$ cat src/rtl/uncache_mem_resp_pkg.sv
// +--------------------------------------------------------------------+
// | uncache_mem_pkg : size encodings, FSM states, size-to-mask helper   |
// | Revision: 1.0                                                       |
// +--------------------------------------------------------------------+
`default_nettype none

package uncache_mem_pkg;

  localparam logic [1:0] SZ_B = 2'd0;
  localparam logic [1:0] SZ_H = 2'd1;
  localparam logic [1:0] SZ_W = 2'd2;
  localparam logic [1:0] SZ_D = 2'd3;

  typedef enum logic [1:0] {
    ST_IDLE = 2'd0,
    ST_RD   = 2'd1,
    ST_RESP = 2'd2
  } state_e;

  function automatic logic [7:0] size_mask(input logic [1:0] size);
    case (size)
      SZ_B:    return 8'h01;
      SZ_H:    return 8'h03;
      SZ_W:    return 8'h0F;
      default: return 8'hFF;
    endcase
  endfunction

endpackage

`default_nettype wire

$ cat src/rtl/uncache_mem_resp_if.sv
// +--------------------------------------------------------------------+
// | uncache_mem_resp_if : LSU uncached request/response channel         |
// | Revision: 1.0                                                       |
// +--------------------------------------------------------------------+
`default_nettype none

interface uncache_mem_resp_if;
  logic        uncache_mem_vld_i;
  logic        uncache_mem_ready_o;
  logic        uncache_mem_write_i;
  logic [2:0]  uncache_mem_size_i;
  logic [63:0] uncache_mem_addr_i;
  logic [63:0] uncache_mem_wdata_i;
  logic        uncache_mem_resp_vld_o;
  logic        uncache_mem_resp_rdy_i;
  logic [63:0] uncache_mem_resp_data_o;

  modport master (
    output uncache_mem_vld_i, uncache_mem_write_i, uncache_mem_size_i,
           uncache_mem_addr_i, uncache_mem_wdata_i, uncache_mem_resp_rdy_i,
    input  uncache_mem_ready_o, uncache_mem_resp_vld_o, uncache_mem_resp_data_o
  );

  modport slave (
    input  uncache_mem_vld_i, uncache_mem_write_i, uncache_mem_size_i,
           uncache_mem_addr_i, uncache_mem_wdata_i, uncache_mem_resp_rdy_i,
    output uncache_mem_ready_o, uncache_mem_resp_vld_o, uncache_mem_resp_data_o
  );
endinterface

`default_nettype wire

$ cat src/rtl/uncache_mem_resp_lane_align.sv
// +--------------------------------------------------------------------+
// | uncache_lane_align : byte-lane enables, store shift, load extract   |
// | Revision: 1.0                                                       |
// +--------------------------------------------------------------------+
`default_nettype none

module uncache_lane_align
  import uncache_mem_pkg::*;
(
  input  logic [1:0]  size_i,
  input  logic [2:0]  off_i,
  input  logic [63:0] wdata_i,
  input  logic [63:0] rdata_i,
  output logic [7:0]  be_o,
  output logic [63:0] wdata_o,
  output logic        misaligned_o,
  output logic [63:0] rdata_o
);

  logic [7:0]  mask;
  logic [2:0]  low_bits;
  logic [63:0] rdata_sh;

  always_comb begin
    mask     = size_mask(size_i);
    // Offset bits that must be zero for a naturally aligned access.
    low_bits = 3'((4'd1 << size_i) - 4'd1);
    be_o         = mask << off_i;
    wdata_o      = wdata_i << {off_i, 3'b000};
    misaligned_o = |(off_i & low_bits);
    rdata_sh     = rdata_i >> {off_i, 3'b000};
    rdata_o      = '0;
    for (int i = 0; i < 8; i++) begin
      rdata_o[8*i +: 8] = mask[i] ? rdata_sh[8*i +: 8] : 8'h00;
    end
  end

endmodule

`default_nettype wire

$ cat src/rtl/uncache_mem_resp.sv
// +--------------------------------------------------------------------+
// | uncache_mem_resp : uncached LSU responder backed by a 64-bit SRAM   |
// | Revision: 1.0                                                       |
// +--------------------------------------------------------------------+
`default_nettype none

module uncache_mem_resp
  import uncache_mem_pkg::*;
#(
  parameter logic [63:0] BASE_ADDR = 64'h8000_0000,
  parameter int unsigned SRAM_AW   = 12
)(
  input  logic               clk,
  input  logic               rst,
  uncache_mem_resp_if.slave  mem_if,
  output logic               sram_en_o,
  output logic               sram_we_o,
  output logic [7:0]         sram_be_o,
  output logic [SRAM_AW-1:0] sram_addr_o,
  output logic [63:0]        sram_wdata_o,
  input  logic [63:0]        sram_rdata_i,
  output logic               err_vld_o,
  output logic [63:0]        err_addr_o
);

  localparam logic [63:0] RANGE_BYTES = 64'd8 << SRAM_AW;

  state_e      state_q, state_d;
  logic [2:0]  off_q, off_d;
  logic [1:0]  size_q, size_d;
  logic        fault_q, fault_d;
  logic [63:0] resp_data_q, resp_data_d;
  logic        err_vld_q, err_vld_d;
  logic [63:0] err_addr_q, err_addr_d;

  logic        req_hs;
  logic [63:0] byte_off;
  logic        in_range;
  logic        req_fault;
  logic [1:0]  lane_size;
  logic [2:0]  lane_off;
  logic [7:0]  lane_be;
  logic [63:0] lane_wdata;
  logic        lane_misaligned;
  logic [63:0] lane_rdata;
  logic        unused_size_bit;

  assign unused_size_bit = mem_if.uncache_mem_size_i[2];

  // The aligner serves the live request in IDLE and the latched load afterwards.
  assign lane_size = (state_q == ST_IDLE) ? mem_if.uncache_mem_size_i[1:0] : size_q;
  assign lane_off  = (state_q == ST_IDLE) ? mem_if.uncache_mem_addr_i[2:0] : off_q;

  uncache_lane_align u_lane_align (
    .size_i       (lane_size),
    .off_i        (lane_off),
    .wdata_i      (mem_if.uncache_mem_wdata_i),
    .rdata_i      (sram_rdata_i),
    .be_o         (lane_be),
    .wdata_o      (lane_wdata),
    .misaligned_o (lane_misaligned),
    .rdata_o      (lane_rdata)
  );

  always_comb begin
    req_hs    = mem_if.uncache_mem_vld_i && (state_q == ST_IDLE);
    byte_off  = mem_if.uncache_mem_addr_i - BASE_ADDR;
    in_range  = (mem_if.uncache_mem_addr_i >= BASE_ADDR) && (byte_off < RANGE_BYTES);
    req_fault = lane_misaligned || !in_range;
  end

  always_comb begin
    state_d      = state_q;
    off_d        = off_q;
    size_d       = size_q;
    fault_d      = fault_q;
    resp_data_d  = resp_data_q;
    err_vld_d    = 1'b0;
    err_addr_d   = err_addr_q;
    sram_en_o    = 1'b0;
    sram_we_o    = 1'b0;
    sram_be_o    = 8'h00;
    sram_addr_o  = '0;
    sram_wdata_o = '0;

    case (state_q)
      ST_IDLE: begin
        if (req_hs) begin
          if (req_fault) begin
            err_vld_d  = 1'b1;
            err_addr_d = mem_if.uncache_mem_addr_i;
          end
          if (mem_if.uncache_mem_write_i) begin
            if (!req_fault) begin
              sram_en_o    = 1'b1;
              sram_we_o    = 1'b1;
              sram_be_o    = lane_be;
              sram_addr_o  = byte_off[SRAM_AW+2:3];
              sram_wdata_o = lane_wdata;
            end
          end else begin
            if (!req_fault) begin
              sram_en_o   = 1'b1;
              sram_addr_o = byte_off[SRAM_AW+2:3];
            end
            off_d   = mem_if.uncache_mem_addr_i[2:0];
            size_d  = mem_if.uncache_mem_size_i[1:0];
            fault_d = req_fault;
            state_d = ST_RD;
          end
        end
      end
      ST_RD: begin
        resp_data_d = fault_q ? 64'h0 : lane_rdata;
        state_d     = ST_RESP;
      end
      ST_RESP: begin
        if (mem_if.uncache_mem_resp_rdy_i) begin
          state_d = ST_IDLE;
        end
      end
      default: state_d = ST_IDLE;
    endcase
  end

  always_ff @(posedge clk) begin
    if (rst) begin
      state_q     <= ST_IDLE;
      off_q       <= 3'd0;
      size_q      <= SZ_B;
      fault_q     <= 1'b0;
      resp_data_q <= 64'h0;
      err_vld_q   <= 1'b0;
      err_addr_q  <= 64'h0;
    end else begin
      state_q     <= state_d;
      off_q       <= off_d;
      size_q      <= size_d;
      fault_q     <= fault_d;
      resp_data_q <= resp_data_d;
      err_vld_q   <= err_vld_d;
      err_addr_q  <= err_addr_d;
    end
  end

  assign mem_if.uncache_mem_ready_o     = (state_q == ST_IDLE);
  assign mem_if.uncache_mem_resp_vld_o  = (state_q == ST_RESP);
  assign mem_if.uncache_mem_resp_data_o = resp_data_q;
  assign err_vld_o                      = err_vld_q;
  assign err_addr_o                     = err_addr_q;

endmodule

`default_nettype wire
$ cat src/flat_wrapper.sv
// flat-port wrapper written by rule: the top's interface ports become plain ports
module uncache_mem_resp_flat import uncache_mem_pkg::*;
#(
  parameter logic [63:0] BASE_ADDR = 64'h8000_0000,
  parameter int unsigned SRAM_AW   = 12
)
  (clk, rst, sram_en_o, sram_we_o, sram_be_o, sram_addr_o, sram_wdata_o, sram_rdata_i, err_vld_o, err_addr_o, mem_if_uncache_mem_vld_i, mem_if_uncache_mem_write_i, mem_if_uncache_mem_size_i, mem_if_uncache_mem_addr_i, mem_if_uncache_mem_wdata_i, mem_if_uncache_mem_resp_rdy_i, mem_if_uncache_mem_ready_o, mem_if_uncache_mem_resp_vld_o, mem_if_uncache_mem_resp_data_o);
  uncache_mem_resp_if mem_if_i ();
  input  logic clk;
  input  logic rst;
  output logic sram_en_o;
  output logic sram_we_o;
  output logic [7:0] sram_be_o;
  output logic [SRAM_AW-1:0] sram_addr_o;
  output logic [63:0] sram_wdata_o;
  input  logic [63:0] sram_rdata_i;
  output logic err_vld_o;
  output logic [63:0] err_addr_o;
  input wire logic [$bits(mem_if_i.uncache_mem_vld_i)-1:0] mem_if_uncache_mem_vld_i;
  input wire logic [$bits(mem_if_i.uncache_mem_write_i)-1:0] mem_if_uncache_mem_write_i;
  input wire logic [$bits(mem_if_i.uncache_mem_size_i)-1:0] mem_if_uncache_mem_size_i;
  input wire logic [$bits(mem_if_i.uncache_mem_addr_i)-1:0] mem_if_uncache_mem_addr_i;
  input wire logic [$bits(mem_if_i.uncache_mem_wdata_i)-1:0] mem_if_uncache_mem_wdata_i;
  input wire logic [$bits(mem_if_i.uncache_mem_resp_rdy_i)-1:0] mem_if_uncache_mem_resp_rdy_i;
  output wire logic [$bits(mem_if_i.uncache_mem_ready_o)-1:0] mem_if_uncache_mem_ready_o;
  output wire logic [$bits(mem_if_i.uncache_mem_resp_vld_o)-1:0] mem_if_uncache_mem_resp_vld_o;
  output wire logic [$bits(mem_if_i.uncache_mem_resp_data_o)-1:0] mem_if_uncache_mem_resp_data_o;
  assign mem_if_i.uncache_mem_vld_i = mem_if_uncache_mem_vld_i;
  assign mem_if_i.uncache_mem_write_i = mem_if_uncache_mem_write_i;
  assign mem_if_i.uncache_mem_size_i = mem_if_uncache_mem_size_i;
  assign mem_if_i.uncache_mem_addr_i = mem_if_uncache_mem_addr_i;
  assign mem_if_i.uncache_mem_wdata_i = mem_if_uncache_mem_wdata_i;
  assign mem_if_i.uncache_mem_resp_rdy_i = mem_if_uncache_mem_resp_rdy_i;
  assign mem_if_uncache_mem_ready_o = mem_if_i.uncache_mem_ready_o;
  assign mem_if_uncache_mem_resp_vld_o = mem_if_i.uncache_mem_resp_vld_o;
  assign mem_if_uncache_mem_resp_data_o = mem_if_i.uncache_mem_resp_data_o;
  uncache_mem_resp #(.BASE_ADDR(BASE_ADDR), .SRAM_AW(SRAM_AW)) u_core (.clk(clk), .rst(rst), .mem_if(mem_if_i), .sram_en_o(sram_en_o), .sram_we_o(sram_we_o), .sram_be_o(sram_be_o), .sram_addr_o(sram_addr_o), .sram_wdata_o(sram_wdata_o), .sram_rdata_i(sram_rdata_i), .err_vld_o(err_vld_o), .err_addr_o(err_addr_o));
endmodule
$ cat config.mk
export PLATFORM = ihp-sg13g2
export DESIGN_NAME = uncache_mem_resp_flat
export DESIGN_NICKNAME = d
export VERILOG_FILES = /design/src/rtl/uncache_mem_resp_pkg.sv /design/src/rtl/uncache_mem_resp_if.sv /design/src/rtl/uncache_mem_resp_lane_align.sv /design/src/rtl/uncache_mem_resp.sv /design/src/flat_wrapper.sv
export SDC_FILE = /design/constraint.sdc
export NUM_CORES = 1
export LEC_CHECK = 0
export BUFFER_PORTS_ARGS = -buffer_cell sg13g2_buf_2
export CORE_ASPECT_RATIO = 1.2
export CORE_MARGIN = 17
export CORE_UTILIZATION = 25
export DETAILED_ROUTE_END_ITERATION = 10
export GPL_ROUTABILITY_DRIVEN = 0
export PLACE_DENSITY_LB_ADDON = 0.12
export SETUP_SLACK_MARGIN = 0.2
export SLEW_MARGIN = 0
export SYNTH_ARGS = -nofsm -noshare
export SYNTH_HDL_FRONTEND = slang
export SYNTH_HIERARCHICAL = 1
export SYNTH_SLANG_ARGS = --single-unit
$ cat constraint.sdc
create_clock -name clk -period 7.2 [get_ports clk]
set_clock_uncertainty 0.2 [all_clocks]
set_input_delay 0.72 -clock clk [delete_from_list [all_inputs] [get_ports clk]]
set_output_delay 0.72 -clock clk [all_outputs]
set_load 0.1 [all_outputs]
== Word level (Yosys, flattened, before mapping) ==
Index checks and enable logic that the tools add are counted.
W data, S select, Z words.

* Add/sub/neg operators: 2
* Shifts and indexed selects: 4
* Reductions and logical operators: 11
* $lt $le $gt $ge: 2
* Equality and inequality tests: 7
* Bitwise gates (word level): 4
* Mux-type cells: 34

{| class="wikitable"
|+ Operators by type and width
! operator !! number
|-
| $mux W64 || 5
|-
| $mux W8 || 12
|-
| $ge A64 B32 Y1 const B || 1
|-
| $lt A64 B16 Y1 const B || 1
|-
| $shl A64 B6 Y64 || 1
|-
| $shr A64 B6 Y64 || 1
|-
| $sub A64 B32 Y64 const B || 1
|-
| $mux W12 || 3
|-
| $pmux W8 S3 || 1
|-
| $reduce_and A3 Y1 || 3
|-
| $mux W2 || 4
|-
| $shl A8 B3 Y8 || 1
|-
| $mux W1 || 7
|-
| $pmux W2 S3 || 1
|-
| $reduce_or A3 Y1 || 2
|-
| $eq A2 B1 Y1 const B || 2
|-
| $eq A2 B2 Y1 const B || 2
|-
| $logic_not A2 Y1 || 2
|-
| $ne A2 B2 Y1 const B || 2
|-
| $and A3 B3 Y3 || 1
|-
| $mux W3 || 1
|-
| $not A1 Y1 || 3
|-
| $shl A1 B2 Y3 const A || 1
|-
| $sub A3 B1 Y3 const B || 1
|-
| other kinds (4) || 5
|}

* Logic and storage cells: 71
* Flip-flop bits (word level): 137

== Logic depth before layout (Yosys ltp) ==
* Word-level depth: 11
* Mapped depth: 17
* Mapped depth without buffers: 10

== Modules after synthesis ==
The synthesis kept the hierarchy.

{| class="wikitable"
|+ By module, submodules not included
! module !! area an instance (um2) !! seq. area each (um2) !! cells an instance !! instances
|-
| uncache_mem_resp || 13,060.1 || 6,711.5 || 729 || 1
|-
| uncache_lane_align || 6,713.1 || 0.0 || 592 || 1
|}

== Worst setup path before layout ==
OpenSTA, ideal clock, no wires.

* Kind: input to output
* Start point: input mem_if_uncache_mem_addr_i[0]
* End point: output sram_addr_o[10]
* Required time: 6,280 ps
* Arrival time: 2,579 ps
* Stages: 14
* Slack: 3,701 ps
* Path buffers: 6
* Cell sequence: mux2_1 -> buf_8 -> buf_8 -> buf_8 -> buf_2 -> a22oi_1 -> inv_1 -> nor4_1 -> nand4_1 -> or2_1 -> buf_2 -> nor3_2 -> buf_2 -> and2_1

{| class="wikitable"
|+ RTL lines
! item !! line !! RTL
|-
| from (decl) || flat_wrapper.sv:22 || <nowiki>input wire logic [$bits(mem_if_i.uncache_mem_addr_i)-1:0] mem_if_uncache_mem_addr_i;</nowiki>
|-
| $mux W3 || uncache_mem_resp.sv:52 || <nowiki>assign lane_off = (state_q == ST_IDLE) ? mem_if.uncache_mem_addr_i[2:0] : off_q;</nowiki>
|-
| $and A3 B3 Y3 || uncache_mem_resp_lane_align.sv:30 || <nowiki>misaligned_o = |(off_i & low_bits);</nowiki>
|-
| $reduce_or A3 Y1 || uncache_mem_resp_lane_align.sv:30 ||
|-
| via u_core.lane_misaligned || uncache_mem_resp.sv:44 || <nowiki>logic lane_misaligned;</nowiki>
|-
| $logic_or A1 B1 Y1 || uncache_mem_resp.sv:69 || <nowiki>req_fault = lane_misaligned || !in_range;</nowiki>
|-
| $mux W12 || uncache_mem_resp.sv:94, uncache_mem_resp.sv:102 ||
|-
| $mux W12 || uncache_mem_resp.sv:88 || <nowiki>if (req_hs) begin</nowiki>
|-
| $mux W12 || uncache_mem_resp.sv:86 || <nowiki>case (state_q)</nowiki>
|-
| to (decl) || flat_wrapper.sv:14 || <nowiki>output logic [SRAM_AW-1:0] sram_addr_o;</nowiki>
|}

The timed path passes the listed nets, and every way through them passes these cells.

== Final worst setup path ==
* Start point: register u_core.state_q[0]
* End point: output sram_wdata_o[32]

{| class="wikitable"
|+ RTL lines
! item !! line !! RTL
|-
| from (decl) || uncache_mem_resp.sv:28 || <nowiki>state_e state_q, state_d;</nowiki>
|-
| from (signal assigned) || uncache_mem_resp.sv:136 || <nowiki>state_q <= state_d;</nowiki>
|-
| $logic_not A2 Y1 || uncache_mem_resp.sv:52 ||
|-
| $mux W3 || uncache_mem_resp.sv:52 ||
|-
| via u_core.lane_off[2] || uncache_mem_resp.sv:41 || <nowiki>logic [2:0] lane_off;</nowiki>
|-
| $and A3 B3 Y3 || uncache_mem_resp_lane_align.sv:30 ||
|-
| $reduce_or A3 Y1 || uncache_mem_resp_lane_align.sv:30 ||
|-
| via u_core.lane_misaligned || uncache_mem_resp.sv:44 ||
|-
| $logic_or A1 B1 Y1 || uncache_mem_resp.sv:69 ||
|-
| $mux W64 || uncache_mem_resp.sv:94 || <nowiki>if (!req_fault) begin</nowiki>
|-
| $mux W64 || uncache_mem_resp.sv:93 || <nowiki>if (mem_if.uncache_mem_write_i) begin</nowiki>
|-
| $mux W64 || uncache_mem_resp.sv:88 ||
|-
| $mux W64 || uncache_mem_resp.sv:86 ||
|-
| to (decl) || flat_wrapper.sv:15 || <nowiki>output logic [63:0] sram_wdata_o;</nowiki>
|}

The timed path passes the listed nets, and every way through them passes these cells.

==> flow_metrics.tcl <==
set metrics [dict create \
    outcome "finished with violations" \
    violations "max-fanout violations" \
    synth_seq_cells 137 \
    drive_gt1_share_pct 24.1 \
    final_util_pct 33.6 \
    synthFlopType "dfrbpq_1" \
    crit_chain "nor2_1 -> mux2_1 -> a21o_1 -> a22oi_1 -> inv_1 -> nor4_1 -> nand4_1 -> or2_1 -> nor4_2 -> buf_1 -> buf_1 -> buf_1 -> buf_1 -> buf_1 -> and2_1 -> buf_2" \
    cts_setup_buffers 0 \
    drv_fanout 1 \
    fin_setup_tns_ns 0 \
    vias 11000 \
    cp_common_cell "buf_1" \
    grt_start_max_net_pins 17 \
    area_growth_pct 33.5 \
    track_usage_pct 8.69 \
    clock_latency_ns 0.29 \
    ant_nets 0 \
    ir_drop_mv 3.08 \
    slowest_stage "nor4_2" \
    synth_comb_area_leader "simple AND/OR/NAND/NOR gates" \
    path_clk_slew_ns 0.02 \
    setup.worst_path.start "u_core/state_q[0]" \
    slowest_delay_ns 0.40 \
    cts_buffers 49 \
    grt-ovfl-total 0 \
    clock_path_buffers 3 \
    netlist_instances 1321 \
    reg2regPathDepth 10 \
    die_w_um 291 \
    hpwl_um 56400 \
    synthTopCellsByCount "mux2_1, nor2b_1, dfrbpq_1, and2_1, nand2_1" \
    yosys.area_share.simple_pct 30.5 \
    min_period_over_period_pct 63.1 \
    rsz0062_at_grt "false" \
    rows 81 \
    ctsResizeCount 0 \
    avgSynthCellArea_um2 15.0 \
    placed_area_mm2 0.0241 \
    ys_seq_area_share_pct 33.9 \
    cap_violations 0 \
    tapCellCount 0 \
    period_needed_ns 4.55 \
    worstPathMaxFanout 8 \
    drtIter0Drc 481 \
    grt_antenna_before_repair 0 \
    wirelength_metal2_um 31700 \
    synth_compound_area_share_pct 9.02 \
    die_area_mm2 0.0995 \
    regArea_mm2 0.00671 \
    path_class "reg -> out" \
    powerDensity_mw_per_mm2 111 \
    post-route-cell-area_mm2 0.0264 \
    cts_num_sinks 137 \
    htreeDepth 5 \
    vias_per_cell 5.63 \
    fin_nets 2155 \
    hold_viol_final 0 \
    post-synth-top-count-cell "mux2_1" \
    worstPathArrival_ns 3.63 \
    synth_xor_area_share_pct 0 \
    grt_pass1_vias 12000 \
    cp-start-kind "flip-flop" \
    holdCritPathClass "reg -> reg" \
    route.metal3.wl_um 34000 \
    core_mm2 0.0785 \
    rr_startpoint "u_core/state_q[0]" \
    avgRoutedWirePerCell_um 34.2 \
    cp_num_buf_inv 7 \
    max_slew_margin_pct 77.8 \
    metal4_length_um 1290 \
    synthMuxAreaShare_pct 17.9 \
    holdBufCountCts 0 \
    crit_path_end_kind "output pin" \
    tritoncts "done" \
    wirelength_um 67000 \
    multiInputGateArea_mm2 0.0114 \
    r2r_slack_ns 4.23 \
    synth_area_leaders "dfrbpq_1, mux2_1, nor2b_1" \
    drv_slew 0 \
    fill_cells 5346 \
    ios 417 \
    synth_area_mm2 0.0198 \
    yosysUniqueCellTypes 31 \
    start_util_pct 25.2 \
    cp_num_cells 16 \
    die_h_um 342 \
    synth_top_cell_area_share_pct 33.9 \
    firstDrtPassIters 4 \
    worst_pin_slew_ns 0.556 \
    yosys_warnings 5 \
    max_freq_mhz 220 \
    cp.required_ns 6.28 \
    numPortBuffers 415 \
    rr_endpoint "u_core/mem_if.uncache_mem_resp_data_o[63]" \
    n_antenna_cell 0 \
    yosysTopAreaCell "dfrbpq_1" \
    grt_pass1_wl_um 95900 \
    crit_family "simple AND/OR/NAND/NOR gates" \
    crit_end "sram_wdata_o[32]" \
    setup_viol 0 \
    cts_root_buf "buf_16" \
    drc_errors 0 \
    cellLeakagePower_nw 3380 \
]
[final cells by class]
class / instances / area share, %
Timing Repair Buffer: 577 / 18.7
Inverter: 21 / 0.433
Multi-Input combinational cell: 1032 / 43.0
Clock buffer: 49 / 8.42
Tie cell: 137 / 3.77
Clock inverter: 9 / 0.186
Sequential cell: 137 / 25.4
[cell families after synthesis]
logic type	after synthesis
and+or+nand+nor	663
AOI/OAI and AO/OA	180
buffers and inverters	151
muxes	189
other	1
DFF	137
[metal layers]
metal / up-vias / part of all wire, % / global-route usage (%)
Metal3: 151 / 51 / 15.9
Metal1: 5763 / - / -
Metal5: - / 0.042 / 0
Metal2: 5126 / 47 / 19.2
Metal4: 6 / 1.9 / 0
[worst min-delay path by stage]
stage,from,end,slack (ns),depth (start not counted)
3_5_place_dp,u_core/mem_if.uncache_mem_resp_data_o[22],u_core/mem_if.uncache_mem_resp_data_o[22],0.09,2
4_1_cts,u_core/mem_if.uncache_mem_resp_data_o[22],u_core/mem_if.uncache_mem_resp_data_o[22],0.09,2
3_3_place_gp,u_core/mem_if.uncache_mem_resp_data_o[63],u_core/mem_if.uncache_mem_resp_data_o[63],0.08,2
2_1_floorplan,u_core/off_q[0],u_core/off_q[0],0.08,2
5_1_grt,u_core/mem_if.uncache_mem_resp_data_o[7],u_core/mem_if.uncache_mem_resp_data_o[7],0.10,2
6_report,u_core/mem_if.uncache_mem_resp_data_o[7],u_core/mem_if.uncache_mem_resp_data_o[7],0.09,2
[worst min-delay path: stages (launching register included)]
cell and delay, ns:
dfrbpq_1 0.17, nand2_1 0.03, a21oi_1 0.05
[per-stage QoR]
step | total power [mW] | worst slack [ns] | cells | hold WS [ns]
after floorplan | 1.46 | 3.70 | 1457 | 0.0773
after global placement | 1.60 | 2.85 | 1904 | 0.0823
after detailed placement | 1.60 | 2.78 | 1904 | 0.0861
after CTS | 2.96 | 2.53 | 1962 | 0.0908
after global routing | 3.04 | 2.23 | 1962 | 0.105
final | 2.94 | 2.65 | 1962 | 0.0906
[flip-flops by register name, indices dropped and copies added, names as in the netlist]
name,cells
u_core/err_vld_o,1
u_core/mem_if.uncache_mem_resp_data_o,64
u_core/size_q,2
u_core/state_q,2
u_core/err_addr_o,64
u_core/fault_q,1
u_core/off_q,3
[placed cells by master, fill, tap and decap left out, types with 2 or more instances in the layout]
cell type and instances:
a221oi_1 9, nor4_2 4, mux4_1 6, o21ai_1 41, nand2b_1 23, nor3_1 30, nand3b_1 74, nor4_1 17
a21o_1 2, and2_1 118, or2_1 6, a22oi_1 53, nand2_1 109, buf_1 162, nor3_2 3, buf_2 415
nand4_1 2, dfrbpq_1 137, nand3_1 32, nor2b_1 144, a21oi_1 75, inv_1 30, mux2_1 183, buf_16 49
tiehi 137, nor2_1 98
[report_power, final]
group          switching (mW)  internal (mW)  total (mW)
registers              0.0119           1.07        1.08
logic                   0.316          0.194       0.511
clock network           0.353          0.988        1.34
total                   0.681           2.25        2.94
Power figures use the tool's default switching activity.
